File: config.mk
export PLATFORM = asap7
export DESIGN_NAME = rr_arbiter8
export DESIGN_NICKNAME = d
export VERILOG_FILES = /design/src/rtl/rr_arbiter8.sv
export SDC_FILE = /design/constraint.sdc
export NUM_CORES = 1
export LEC_CHECK = 0
export ABC_AREA = 0
export BUFFER_PORTS_ARGS = -buffer_cell BUFx2_ASAP7_75t_R
export CAP_MARGIN = 10
export CORE_MARGIN = 3
export CORE_UTILIZATION = 30
export CORNER = TC
export CTS_CLUSTER_DIAMETER = 40
export DETAILED_ROUTE_END_ITERATION = 8
export MAX_ROUTING_LAYER = M5
export PLACE_DENSITY = 0.47
export SETUP_SLACK_MARGIN = 40.0
export SYNTH_ARGS = -nofsm -noshare
export SYNTH_HDL_FRONTEND = slang
export SYNTH_SLANG_ARGS = --single-unit
File: constraint.sdc
# times in ps, capacitances in fF
create_clock -name clk -period 1080 [get_ports clk]
set_clock_uncertainty 15 [all_clocks]
set_input_delay 324 -clock clk [delete_from_list [all_inputs] [get_ports clk]]
set_output_delay 324 -clock clk [all_outputs]
set_load 0.5 [all_outputs]
File: src/rtl/rr_arbiter8.sv
// rr_arbiter8: eight-way round-robin arbiter sequenced through IDLE/GRANT/RELEASE.
// Define ARB_TIMEOUT_EN to build the MAX_HOLD grant limit and the timeout pulse.
module rr_arbiter8 #(
   parameter int unsigned MAX_HOLD = 15
) (
   input  logic       clk,
   input  logic       rst,
   input  logic [7:0] req,
   input  logic       done,
   output logic [7:0] gnt,
   output logic [2:0] gnt_id,
   output logic       gnt_valid,
   output logic       timeout
);

   typedef enum logic [1:0] {
      S_IDLE,
      S_GRANT,
      S_RELEASE
   } state_e;

   state_e      state_q, state_d;
   logic [2:0]  ptr_q, ptr_d;
   logic [2:0]  id_q, id_d;
   logic [15:0] req2;
   logic [7:0]  rot;
   logic [2:0]  off;
   logic [2:0]  winner;
   logic        rel_user;
   logic        hold_hit;

   if (MAX_HOLD < 1 || MAX_HOLD > 255) begin : g_bad_max_hold
      $error("rr_arbiter8: MAX_HOLD must be within 1..255");
   end

   // Rotate requests so that bit 0 is the requester at ptr; the lowest set bit wins.
   assign req2 = {req, req};
   assign rot  = req2[ptr_q +: 8];

   always_comb begin
      off = '0;
      for (int unsigned j = 8; j > 0; j--) begin
         if (rot[j-1]) off = 3'(j - 1);
      end
   end

   assign winner   = ptr_q + off;
   assign rel_user = done | ~req[id_q];

`ifdef ARB_TIMEOUT_EN
   logic [7:0] hold_q, hold_d;
   logic       to_q, to_d;

   assign hold_hit = (hold_q == 8'(MAX_HOLD - 1));
`else
   assign hold_hit = 1'b0;
`endif

   // State register
   always_ff @(posedge clk or posedge rst) begin
      if (rst) begin
         state_q <= S_IDLE;
         ptr_q   <= '0;
         id_q    <= '0;
      end else begin
         state_q <= state_d;
         ptr_q   <= ptr_d;
         id_q    <= id_d;
      end
   end

   // Next-state logic
   always_comb begin
      state_d = state_q;
      ptr_d   = ptr_q;
      id_d    = id_q;
      unique case (state_q)
         S_IDLE: begin
            if (|req) begin
               state_d = S_GRANT;
               id_d    = winner;
            end
         end
         S_GRANT: begin
            if (rel_user || hold_hit) begin
               state_d = S_RELEASE;
               ptr_d   = id_q + 3'd1;
            end
         end
         S_RELEASE: state_d = S_IDLE;
         default:   state_d = S_IDLE;
      endcase
   end

`ifdef ARB_TIMEOUT_EN
   always_ff @(posedge clk or posedge rst) begin
      if (rst) begin
         hold_q <= '0;
         to_q   <= 1'b0;
      end else begin
         hold_q <= hold_d;
         to_q   <= to_d;
      end
   end

   // A user release (done or withdrawal) masks the forced-release flag.
   always_comb begin
      hold_d = hold_q;
      to_d   = 1'b0;
      if (state_q == S_IDLE && (|req)) begin
         hold_d = '0;
      end else if (state_q == S_GRANT) begin
         if (rel_user || hold_hit) begin
            to_d = ~rel_user;
         end else if (hold_q != 8'hFF) begin
            hold_d = hold_q + 8'd1;
         end
      end
   end
`endif

   // Output decode
   always_comb begin
      gnt       = '0;
      gnt_valid = 1'b0;
      timeout   = 1'b0;
      if (state_q == S_GRANT) begin
         gnt_valid = 1'b1;
         gnt[id_q] = 1'b1;
      end
`ifdef ARB_TIMEOUT_EN
      if (state_q == S_RELEASE) timeout = to_q;
`endif
   end

   assign gnt_id = id_q;

endmodule

Word level (Yosys, flattened, before mapping)
Index checks and enable logic that the tools add are counted.
Widths: inputs -> output; s select.
{"block": "classes", "n_addsub": 2, "magnitude_cmp": 2, "eq_ne": 3, "shifts": 1, "n_mux": 17, "n_bitwise": 2, "reduce_logical": 6}
{"cell": "$mux 3", "n": 8}
{"cell": "$shiftx 16x4->8", "n": 1}
{"cell": "$mux 8", "n": 1}
{"cell": "$reduce_or 8->1", "n": 1}
{"cell": "$reduce_and 2->1", "n": 3}
{"cell": "$lt 3x4->1 const B", "n": 1}
{"cell": "$mux 2", "n": 2}
{"cell": "$ne 2x2->1 const B", "n": 2}
{"cell": "$pmux 2 s2", "n": 1}
{"cell": "$add 3x1->3 const B", "n": 1}
{"cell": "$add 3x3->3", "n": 1}
{"cell": "$bmux 1 s3", "n": 1}
{"cell": "$demux 1 s3", "n": 1}
{"cell": "$ge 3x1->1 const B", "n": 1}
{"cell": "$mux 1", "n": 3}
{"cell": "$eq 2x1->1 const B", "n": 1}
{"cell": "$logic_not 2->1", "n": 1}
{"cell": "$logic_and 1x1->1", "n": 1}
{"cell": "$not 1->1", "n": 1}
{"cell": "$or 1x1->1", "n": 1}
{"block": "word_totals", "regBits": 8, "inputBits": 11, "output_inout_bits": 13}

Depth between registers and ports, before layout
Gate-level depths: netlist of run 1.
{"block": "logic_depth", "ltp_word": 10, "depth_mapped": 13, "depth_no_buf": 11}

Worst setup path before layout of run 1
No wires, ideal clock.
{"block": "synth_timing", "path_kind": "in2reg", "from": "input req[0]", "to": "register id_q[2] (netlist: gnt_id[2])", "setup_ps": 19.1, "arrival_time_ps": 602.3, "required_time_ps": 1045.9, "slack_ps": 443.6, "cell_stages": 11, "path_buffers": 0, "cell_sequence": "NAND2x1 -> OA211x2 -> AOI211x1 -> AO31x2 -> NOR3x1 -> OAI21x1 -> AND4x1 -> FAx1 -> XNOR2x2 -> XNOR2x1 -> AO21x1"}
{"block": "synth_via", "elab_chain_len": 10, "word_cells_on_any_way": 12, "classes_between": "add/sub: 1; shift: 1; mux: 8; reduce/logical: 2"}
{"element": "from (decl)", "line_no": "8", "rtl": "input logic [7:0] req,"}
{"element": "$shiftx 16x4->8", "line_no": "38", "rtl": "assign rot = req2[ptr_q +: 8];"}
{"element": "$mux 3 (8 in series)", "line_no": "43", "rtl": "if (rot[j-1]) off = 3'(j - 1);"}
{"element": "$add 3x3->3", "line_no": "47", "rtl": "assign winner = ptr_q + off;"}
{"element": "to (signal assigned)", "line_no": "68", "rtl": "id_q <= id_d;"}
{"element": "to (decl)", "line_no": "24", "rtl": "logic [2:0] id_q, id_d;"}
Parallel ways exist; a longest one is shown, timed or not.
A chain may end at the register's enable or synchronous reset.

Worst setup path after layout of run 1
Ends and elaborated chain as after synthesis.

==> flow_summary.json, run 1 <==
{
  "path_cells": "BUFx2, NAND2x1, OA211x2, AOI211x1, AO31x2, NOR3x1, OAI21x1, AND4x1, FAx1, XNOR2x2, XNOR2x1, AO21x1",
  "finalCritPeriodShare_pct": 60.0,
  "maxCapViolations": 0,
  "die_w_um": 13.9,
  "clkTransAtPathRegs_ps": 16,
  "drc": 0,
  "power_frac_seq_pct": 19.7,
  "first_iter_violations": 60,
  "slew_headroom_pct": 32.3,
  "final_nets": 203,
  "p_comb_share_pct": 76.4,
  "p_sw_w": 0.0000756,
  "cts-root-buf": "BUFx2",
  "setup_viol": 0,
  "ys_types": 35,
  "via_count": 1638,
  "hold_class": "reg2reg",
  "worstPathRequired_ps": 1086,
  "diodes": 0,
  "pre_cts_slack_ps": 391,
  "yosysSeqAreaShare_pct": 16.1,
  "cp.arrival_ps": 654,
  "globalplace.congestion": 0.569,
  "criticalPathCategory": "in2reg",
  "ant_nets": 0,
  "ir_drop_uv": 901,
  "rsz0062_at_grt": "false",
  "path_max_fanout": 4,
  "grt_pass1_wl_um": 751,
  "p_per_area_nw_per_um2": 7140,
  "core_um2": 59.6,
  "start_util_pct": 31.6,
  "fin_setup_tns_ps": 0,
  "drv_slew": 0,
  "finalPower_w": 0.000153,
  "layout_setup_ws_ps": 432,
  "grt_max_degree": 27,
  "async_flop_share_pct": 100,
  "cellLeakagePower_nw": 14.6,
  "status": "completed",
  "drive_gt1_share_pct": 37.0,
  "design_area_um2": 21.5,
  "reg2reg_slack_ps": 568,
  "finalHoldViolCount": 0,
  "fmax_mhz": 1540,
  "cts_tree": "built",
  "wire_per_inst_um": 1.99,
  "critical_path.max_stage_delay_ps": 50,
  "insertion_delay_ps": 38,
  "synth_warnings": 1,
  "grt_pass1_vias": 1446,
  "drt_first_pass_iters": 4,
  "synth_cells": 167,
  "ys.flop_type": "DFFASRHQNx1",
  "rows": 28,
  "crit_path_end_kind": "flop",
  "ctsResizeCount": 0,
  "portBuffers": 22,
  "ctsHoldBuffers": 0,
  "cts_sinks": 8,
  "die_area_um2": 194,
  "wirelength_um": 487,
  "cts_buffers": 3,
  "start_kind": "input pin",
  "intPower_w": 0.0000777,
  "htreeDepth": 1,
  "grt_overflow": 0,
  "sw_frac_of_total_pct": 49.3,
  "vias_per_cell": 6.69,
  "worstMarginPinSlew_ps": 217,
  "crit_slowest_cell": "OA211x2",
  "netlist_area_um2": 18.8,
  "syn2layout_area_growth_pct": 14.0,
  "cts_setup_buffers": 0,
  "place_hpwl_um": 408,
  "dpl_cell_area_um2": 21.2,
  "synth_seq_cells": 8,
  "io_pins": 24,
  "period_needed_ps": 648,
  "power.share.clock_pct": 3.9,
  "synth_area_per_cell_um2": 0.113,
  "cts_buffer_depth": 2,
  "die_y_um": 13.9,
  "grtUsageTotal_pct": 3.88
}
[Yosys cell counts, types with 5 or more instances]
cell type	instances	share of area, %
INVx1	17	4.0
DFFASRHQNx1	8	16
NAND2x1	15	7.0
OAI21x1	9	5.6
BUFx2	7	2.7
OA21x2	14	7.6
AND3x1	15	7.0
OA211x2	9	5.6
AND2x2	14	6.5
AO21x1	8	3.7
NOR2x1	5	2.3
OR3x1	6	2.8
[final timing paths]
check	startpoint	end	cells after the start
max in group asynchronous	rst	state_q[0]	2
min	state_q[1]	state_q[0]	2
min in group asynchronous	rst	gnt_id[0]	2
min reg2reg	state_q[1]	state_q[0]	2
max reg2reg	ptr_q[1]	gnt_id[2]	11
max	req[0]	gnt_id[2]	12
[per-stage QoR]
stage	std cells	util, %	hold slack (ps)
final	245	36.0	87.2
after global placement	242	35.6	88.9
after CTS	245	36.0	87.5
after global routing	245	36.0	91.8
after floorplan	174	-	72.7
after detailed placement	242	35.6	86.8
[layout by cell type (no fill, tap or decap), drive strengths merged, types with 5 or more instances in the layout]
cell       count
BUF           25
TIEHI          8
NOR2           5
DFFASRHQN      8
OA21          14
INV           18
OA211          9
OR3            6
AO21           9
OAI21          9
AND3          16
AND2          15
NAND2         15
[worst max-delay path, delay by kind of cell]
| kind | cells | cell delay [ps] |
|---|---|---|
| compound gates | 5 | 149 |
| xor+xnor | 2 | 57 |
| fa+ha+maj | 1 | 24 |
| buf+inv | 1 | 20 |
| simple gates | 3 | 78 |
[metal layers]
metal	global-route usage [%]	part of all wire, %	wire length, um
M6	-	0	0
M3	6.14	51	246
M5	0.929	2.7	13
M4	0.813	8.4	41
M7	-	0	0
M2	6.47	38	186
[logic make-up after synthesis]
logic type	share of synthesized area [%]
adder cells (fa/ha/maj)	1.08
flip-flops	16.1
AO/OA/AOI/OAI	36.8
buffers and inverters	10.3
other	0.465
XOR/XNOR	2.63
AND/OR/NAND/NOR	32.6
[area by class of cell]
| type | instances | area, um^2 |
|---|---|---|
| clock buffers | 3 | 0.219 |
| multi-input cells | 129 | 13.8 |
| well taps | 56 | 1.63 |
| fillers | 323 | 38.1 |
| repair buffers | 22 | 1.60 |
| tie cells | 9 | 0.394 |
| inverters | 18 | 0.816 |
| flip-flops and latches | 8 | 3.03 |
[registers in the layout (all words and copies together), names as in the netlist]
signal,count
state_q,2
gnt_id,3
ptr_q,3
[power groups by stage]
stage	Combinational [W]	Sequential, W	Clock [W]
after floorplan	0.000121	0.0000180	0
final	0.000117	0.0000303	0.00000592
after global routing	0.000124	0.0000311	0.00000615
after global placement	0.000116	0.0000304	0
after CTS	0.000118	0.0000302	0.00000581
after detailed placement	0.000118	0.0000302	0
No activity file was read; power rests on OpenSTA's default activity.
==> run 2, diff against run 1 <==
--- a/config.mk
+++ b/config.mk
@@ -5,7 +5,7 @@
 export SDC_FILE = /design/constraint.sdc
 export NUM_CORES = 1
 export LEC_CHECK = 0
-export ABC_AREA = 0
+export ABC_AREA = 1
 export BUFFER_PORTS_ARGS = -buffer_cell BUFx2_ASAP7_75t_R
 export CAP_MARGIN = 10
 export CORE_MARGIN = 3
@@ -14,7 +14,7 @@
 export CTS_CLUSTER_DIAMETER = 40
 export DETAILED_ROUTE_END_ITERATION = 8
 export MAX_ROUTING_LAYER = M5
-export PLACE_DENSITY = 0.47
+export PLACE_DENSITY = 0.46
 export SETUP_SLACK_MARGIN = 40.0
 export SYNTH_ARGS = -nofsm -noshare
 export SYNTH_HDL_FRONTEND = slang
==> constraint.sdc (replaced) <==
# times in ps, capacitances in fF
create_clock -name clk -period 605 [get_ports clk]
set_clock_uncertainty 15 [all_clocks]
set_input_delay 181.5 -clock clk [delete_from_list [all_inputs] [get_ports clk]]
set_output_delay 181.5 -clock clk [all_outputs]
set_load 0.5 [all_outputs]
==> flow_summary.json, run 2 <==
{
  "worstPathRequired_ps": 606,
  "power.share.clock_pct": 3.3,
  "grt_overflow": 0,
  "ctsHoldBuffers": 0,
  "p_per_area_nw_per_um2": 12400,
  "final_common_cell": "NAND2x1",
  "finalCritPeriodShare_pct": 85.2,
  "final_nets": 244,
  "grt_pass1_vias": 1617,
  "criticalPathCategory": "in2reg",
  "via_count": 1733,
  "core_um2": 69.1,
  "synth_most_common_cell": "NAND2x1",
  "wire_per_inst_um": 1.79,
  "start_kind": "input pin",
  "place_inst": 287,
  "p_comb_share_pct": 82.4,
  "finalNonFillerCells": 290,
  "globalplace.congestion": 0.566,
  "yosysSeqAreaShare_pct": 13.7,
  "p_sw_w": 0.000179,
  "synth_area_per_cell_um2": 0.107,
  "grtUsageTotal_pct": 3.87,
  "clkTransAtPathRegs_ps": 16,
  "drt_first_pass_iters": 3,
  "setup_viol": 0,
  "status": "completed",
  "synthTopCellsByCount": "NAND2x1 (42), AOI21x1 (29), INVx1 (25), OAI21x1 (23), NOR2x1 (14)",
  "netlist_area_um2": 22.2,
  "cts_buffer_depth": 2,
  "grt_max_degree": 18,
  "hold_class": "reg2reg",
  "ant_nets": 0,
  "sw_frac_of_total_pct": 58.6,
  "ir_drop_uv": 1440,
  "intPower_w": 0.000127,
  "die_y_um": 14.6,
  "path_max_fanout": 4,
  "layout_setup_ws_ps": 89.6,
  "maxCapViolations": 0,
  "portBuffers": 22,
  "wirelength_um": 520,
  "cts-root-buf": "BUFx2",
  "cts_buffers": 3,
  "final_cell_mix": "NAND2x1 (42), AOI21x1 (29), INVx1 (25), BUFx2 (25), OAI21x1 (23)",
  "synth_seq_cells": 8,
  "crit_path_end_kind": "flop",
  "drc": 0,
  "worstMarginPinSlew_ps": 154,
  "io_pins": 24,
  "rows": 30,
  "dpl_cell_area_um2": 24.5,
  "place_hpwl_um": 439,
  "insertion_delay_ps": 37,
  "first_iter_violations": 31,
  "rsz0062_at_grt": "false",
  "fmax_mhz": 1940,
  "cp.arrival_ps": 517,
  "slew_headroom_pct": 51.7,
  "period_needed_ps": 515,
  "hold_ws_ps": 67.4,
  "die_w_um": 14.6,
  "grt_pass1_wl_um": 827,
  "async_flop_share_pct": 100,
  "pre_cts_slack_ps": 47.3,
  "syn2layout_area_growth_pct": 11.4,
  "ys.flop_type": "DFFASRHQNx1",
  "synth_warnings": 1,
  "power_frac_seq_pct": 14.3,
  "cts_tree": "built",
  "synthTopCellsByArea": "NAND2x1 (17%), AOI21x1 (15%), DFFASRHQNx1 (14%)",
  "design_area_um2": 24.7,
  "cts_sinks": 8,
  "cellLeakagePower_nw": 16.3,
  "diodes": 0,
  "synth_top_area_share_pct": 16.6,
  "synth_cells": 208,
  "cts_setup_buffers": 0,
  "drive_gt1_share_pct": 19.6,
  "finalHoldViolCount": 0,
  "htreeDepth": 1,
  "vias_per_cell": 5.98,
  "yosysTopAreaCell": "NAND2x1",
  "ys_types": 29,
  "fin_setup_tns_ps": 0,
  "die_area_um2": 213,
  "start_util_pct": 32.1,
  "ctsResizeCount": 0,
  "drv_slew": 0
}
run 2: final timing paths:
check / start / to / slack [ps] / cells after the start
max in group asynchronous: rst / ptr_q[2] / 416 / 2
worst max-delay path: req[1] / gnt_id[2] / 90 / 17
worst min-delay path: gnt_id[2] / gnt_id[2] / 67 / 1
worst min register to register: gnt_id[2] / gnt_id[2] / 67 / 1
min in group asynchronous: rst / gnt_id[0] / 141 / 2
worst max register to register: ptr_q[0] / gnt_id[2] / 97 / 16
run 2: logic make-up (layout without fill, tap and decap cells):
kind of cell    Yosys count  in the layout  share of synthesized area [%]
buf+inv                  42             57                           13.6
simple gates             92             92                           38.4
other cells               2              9                          0.395
compound gates           61             61                           31.5
xor+xnor                  2              2                           1.45
fa+ha+maj                 1              1                          0.921
flops                     8              8                           13.7
run 2: worst max-delay path, cell delays in order:
cell and delay, ps:
BUFx2 20, INVx1 24, NAND2x1 21, AOI21x1 21, OAI21x1 15, NAND2x1 26
OAI21x1 16, AOI21x1 14, OAI21x1 12, NAND3x1 21, INVx1 19, FAx1 28
XOR2x2 33, INVx1 13, AND3x1 28, OAI21x1 12, OAI21x1 10
run 2: through the flow:
stage	utilization (%)	power (W)
floorplan	-	0.000284
global placement	35.4	0.000300
detailed placement	35.4	0.000299
CTS	35.7	0.000309
global route	35.7	0.000325
finish	35.7	0.000306
run 2: area by class of cell:
class | count | area (um^2)
fillers | 374 | 44.4
flip-flops and latches | 8 | 3.03
tie cells | 9 | 0.394
inverters | 29 | 1.41
repair buffers | 25 | 1.87
well taps | 60 | 1.75
clock buffers | 3 | 0.219
multi-input cells | 156 | 16.0
run 2: power by group through the flow:
stage               clock network (W)  registers (W)  logic (W)
floorplan                           0      0.0000306   0.000253
global placement                    0      0.0000446   0.000255
global route                0.0000110      0.0000452   0.000269
finish                      0.0000101      0.0000439   0.000252
detailed placement                  0      0.0000446   0.000254
CTS                         0.0000102      0.0000443   0.000255
run 2: per-layer routing:
layer  up-vias  track usage [%]  part of all wire (%)  wire length (um)
M1         711                -                     -                 -
M2         938             6.69                    41               213
M3          64             5.86                    49               255
M4          20             1.24                   7.5                39
M5           0            0.564                   2.3                12
M6           0                -                     0                 0
M7           -                -                     0                 0
==> run 3, diff against run 2 <==
--- a/config.mk
+++ b/config.mk
@@ -7,7 +7,7 @@
 export LEC_CHECK = 0
 export ABC_AREA = 1
 export BUFFER_PORTS_ARGS = -buffer_cell BUFx2_ASAP7_75t_R
-export CAP_MARGIN = 10
+export CAP_MARGIN = 0
 export CORE_MARGIN = 3
 export CORE_UTILIZATION = 30
 export CORNER = TC
@@ -15,7 +15,9 @@
 export DETAILED_ROUTE_END_ITERATION = 8
 export MAX_ROUTING_LAYER = M5
 export PLACE_DENSITY = 0.46
+export REMOVE_ABC_BUFFERS = 1
 export SETUP_SLACK_MARGIN = 40.0
+export SLEW_MARGIN = 20
 export SYNTH_ARGS = -nofsm -noshare
 export SYNTH_HDL_FRONTEND = slang
 export SYNTH_SLANG_ARGS = --single-unit
==> flow_summary.json, run 3 (synthesis gave the netlist of run 2 again) <==
{
  "die_w_um": 14.6,
  "final_nets": 245,
  "rsz0062_at_grt": "false",
  "period_needed_ps": 516,
  "grt_overflow": 0,
  "via_count": 1761,
  "diodes": 0,
  "fmax_mhz": 1940,
  "cts_sinks": 8,
  "slew_headroom_pct": 52.9,
  "start_util_pct": 32.1,
  "criticalPathCategory": "in2reg",
  "ctsHoldBuffers": 0,
  "portBuffers": 22,
  "grtUsageTotal_pct": 3.75,
  "wl_m4_um": 40,
  "finalNonFillerCells": 291,
  "place_inst": 288,
  "fillers": 394,
  "globalplace.congestion": 0.571,
  "place_hpwl_um": 439,
  "syn2layout_area_growth_pct": 11.8,
  "rows": 30,
  "status": "completed",
  "wl_m2_um": 209,
  "maxCapViolations": 0,
  "crit_path_end_kind": "flop",
  "final_cell_mix": "NAND2x1 (42), AOI21x1 (29), INVx1 (25), BUFx2 (25), OAI21x1 (23)",
  "drt_first_pass_iters": 2,
  "drc": 0,
  "grt_pass1_wl_um": 803,
  "drv_slew": 0,
  "cts_buffers": 3,
  "ctsResizeCount": 0,
  "ff2ff_path_depth": 16,
  "setup_viol": 0,
  "final_common_cell": "NAND2x1",
  "cts_setup_buffers": 0,
  "ir_drop_uv": 1560,
  "path_max_fanout": 4,
  "min_path_cells": 1,
  "p_per_area_nw_per_um2": 12400,
  "first_iter_violations": 8,
  "wire_per_inst_um": 1.77,
  "finalCritPeriodShare_pct": 85.3,
  "worstPathRequired_ps": 605,
  "hold_class": "reg2reg",
  "cts_buffer_depth": 2,
  "drive_gt1_share_pct": 19.9,
  "worstMarginPinSlew_ps": 151,
  "insertion_delay_ps": 37,
  "cts_tree": "built",
  "cellLeakagePower_nw": 16.4,
  "wirelength_um": 515,
  "cts-root-buf": "BUFx2",
  "die_area_um2": 213,
  "ant_nets": 0,
  "finalPower_w": 0.000307,
  "fin_setup_tns_ps": 0,
  "vias_per_cell": 6.05,
  "clkTransAtPathRegs_ps": 14,
  "die_y_um": 14.6,
  "grt_pass1_vias": 1606,
  "fin_util_pct": 35.9,
  "cp.arrival_ps": 516,
  "core_um2": 69.1,
  "start_kind": "input pin",
  "io_pins": 24,
  "htreeDepth": 1,
  "topRoutingLayerUsed": "M5",
  "wl_m3_um": 250,
  "grt_max_degree": 18,
  "finalHoldViolCount": 0
}
run 3: cell types whose count changed in the layout (fill, tap and decap cells not counted), sizes merged:
cell,previous run,this run
BUF,28,29
run 3: power breakdown:
part / internal, W / switching (W) / leakage, nW
logic: 0.0000955 / 0.000158 / 14.8
registers: 0.0000273 / 0.0000167 / 1.39
clock network: 0.00000506 / 0.00000495 / 0.205
run 3: area by class of cell:
cell class | count | area [um^2] | area share, %
inverters | 29 | 1.41 | 5.71
clock buffers | 3 | 0.219 | 0.882
multi-input cells | 156 | 16.0 | 64.6
well taps | 60 | 1.75 | 7.06
repair buffers | 26 | 1.95 | 7.88
tie cells | 9 | 0.394 | 1.59
flip-flops and latches | 8 | 3.03 | 12.2
run 3: per-layer routing:
metal | vias to the layer above | track usage, %
M2 | 951 | 6.60
M1 | 713 | -
M4 | 20 | 1.07
M7 | - | -
M5 | 0 | 0.621
M6 | 0 | -
M3 | 77 | 5.62
run 3: critical path, stage by stage:
cell	delay, ps
BUFx2	20
INVx1	24
NAND2x1	21
AOI21x1	21
OAI21x1	15
NAND2x1	26
OAI21x1	16
AOI21x1	14
OAI21x1	13
NAND3x1	21
INVx1	19
FAx1	28
XOR2x2	33
INVx1	13
AND3x1	28
OAI21x1	12
OAI21x1	10
run 3: metrics by stage:
stage,setup slack (ps),instance area (um^2),hold slack [ps]
after detailed placement,47.2,24.6,68.3
after CTS,89.7,24.8,68.3
final,89.0,24.8,68.1
after global placement,51.6,24.6,69.0
after global routing,69.3,24.8,71.7
after floorplan,77.1,20.9,57.3
run 3: path summary, 6_finish.rpt:
check	from	to	slack, ps
worst max-delay path	req[1]	gnt_id[2]	89
worst min-delay path	gnt_id[2]	gnt_id[2]	68
worst max register to register	ptr_q[0]	gnt_id[2]	95
worst min register to register	gnt_id[2]	gnt_id[2]	68
max in group asynchronous	rst	gnt_id[2]	417
min in group asynchronous	rst	state_q[0]	141
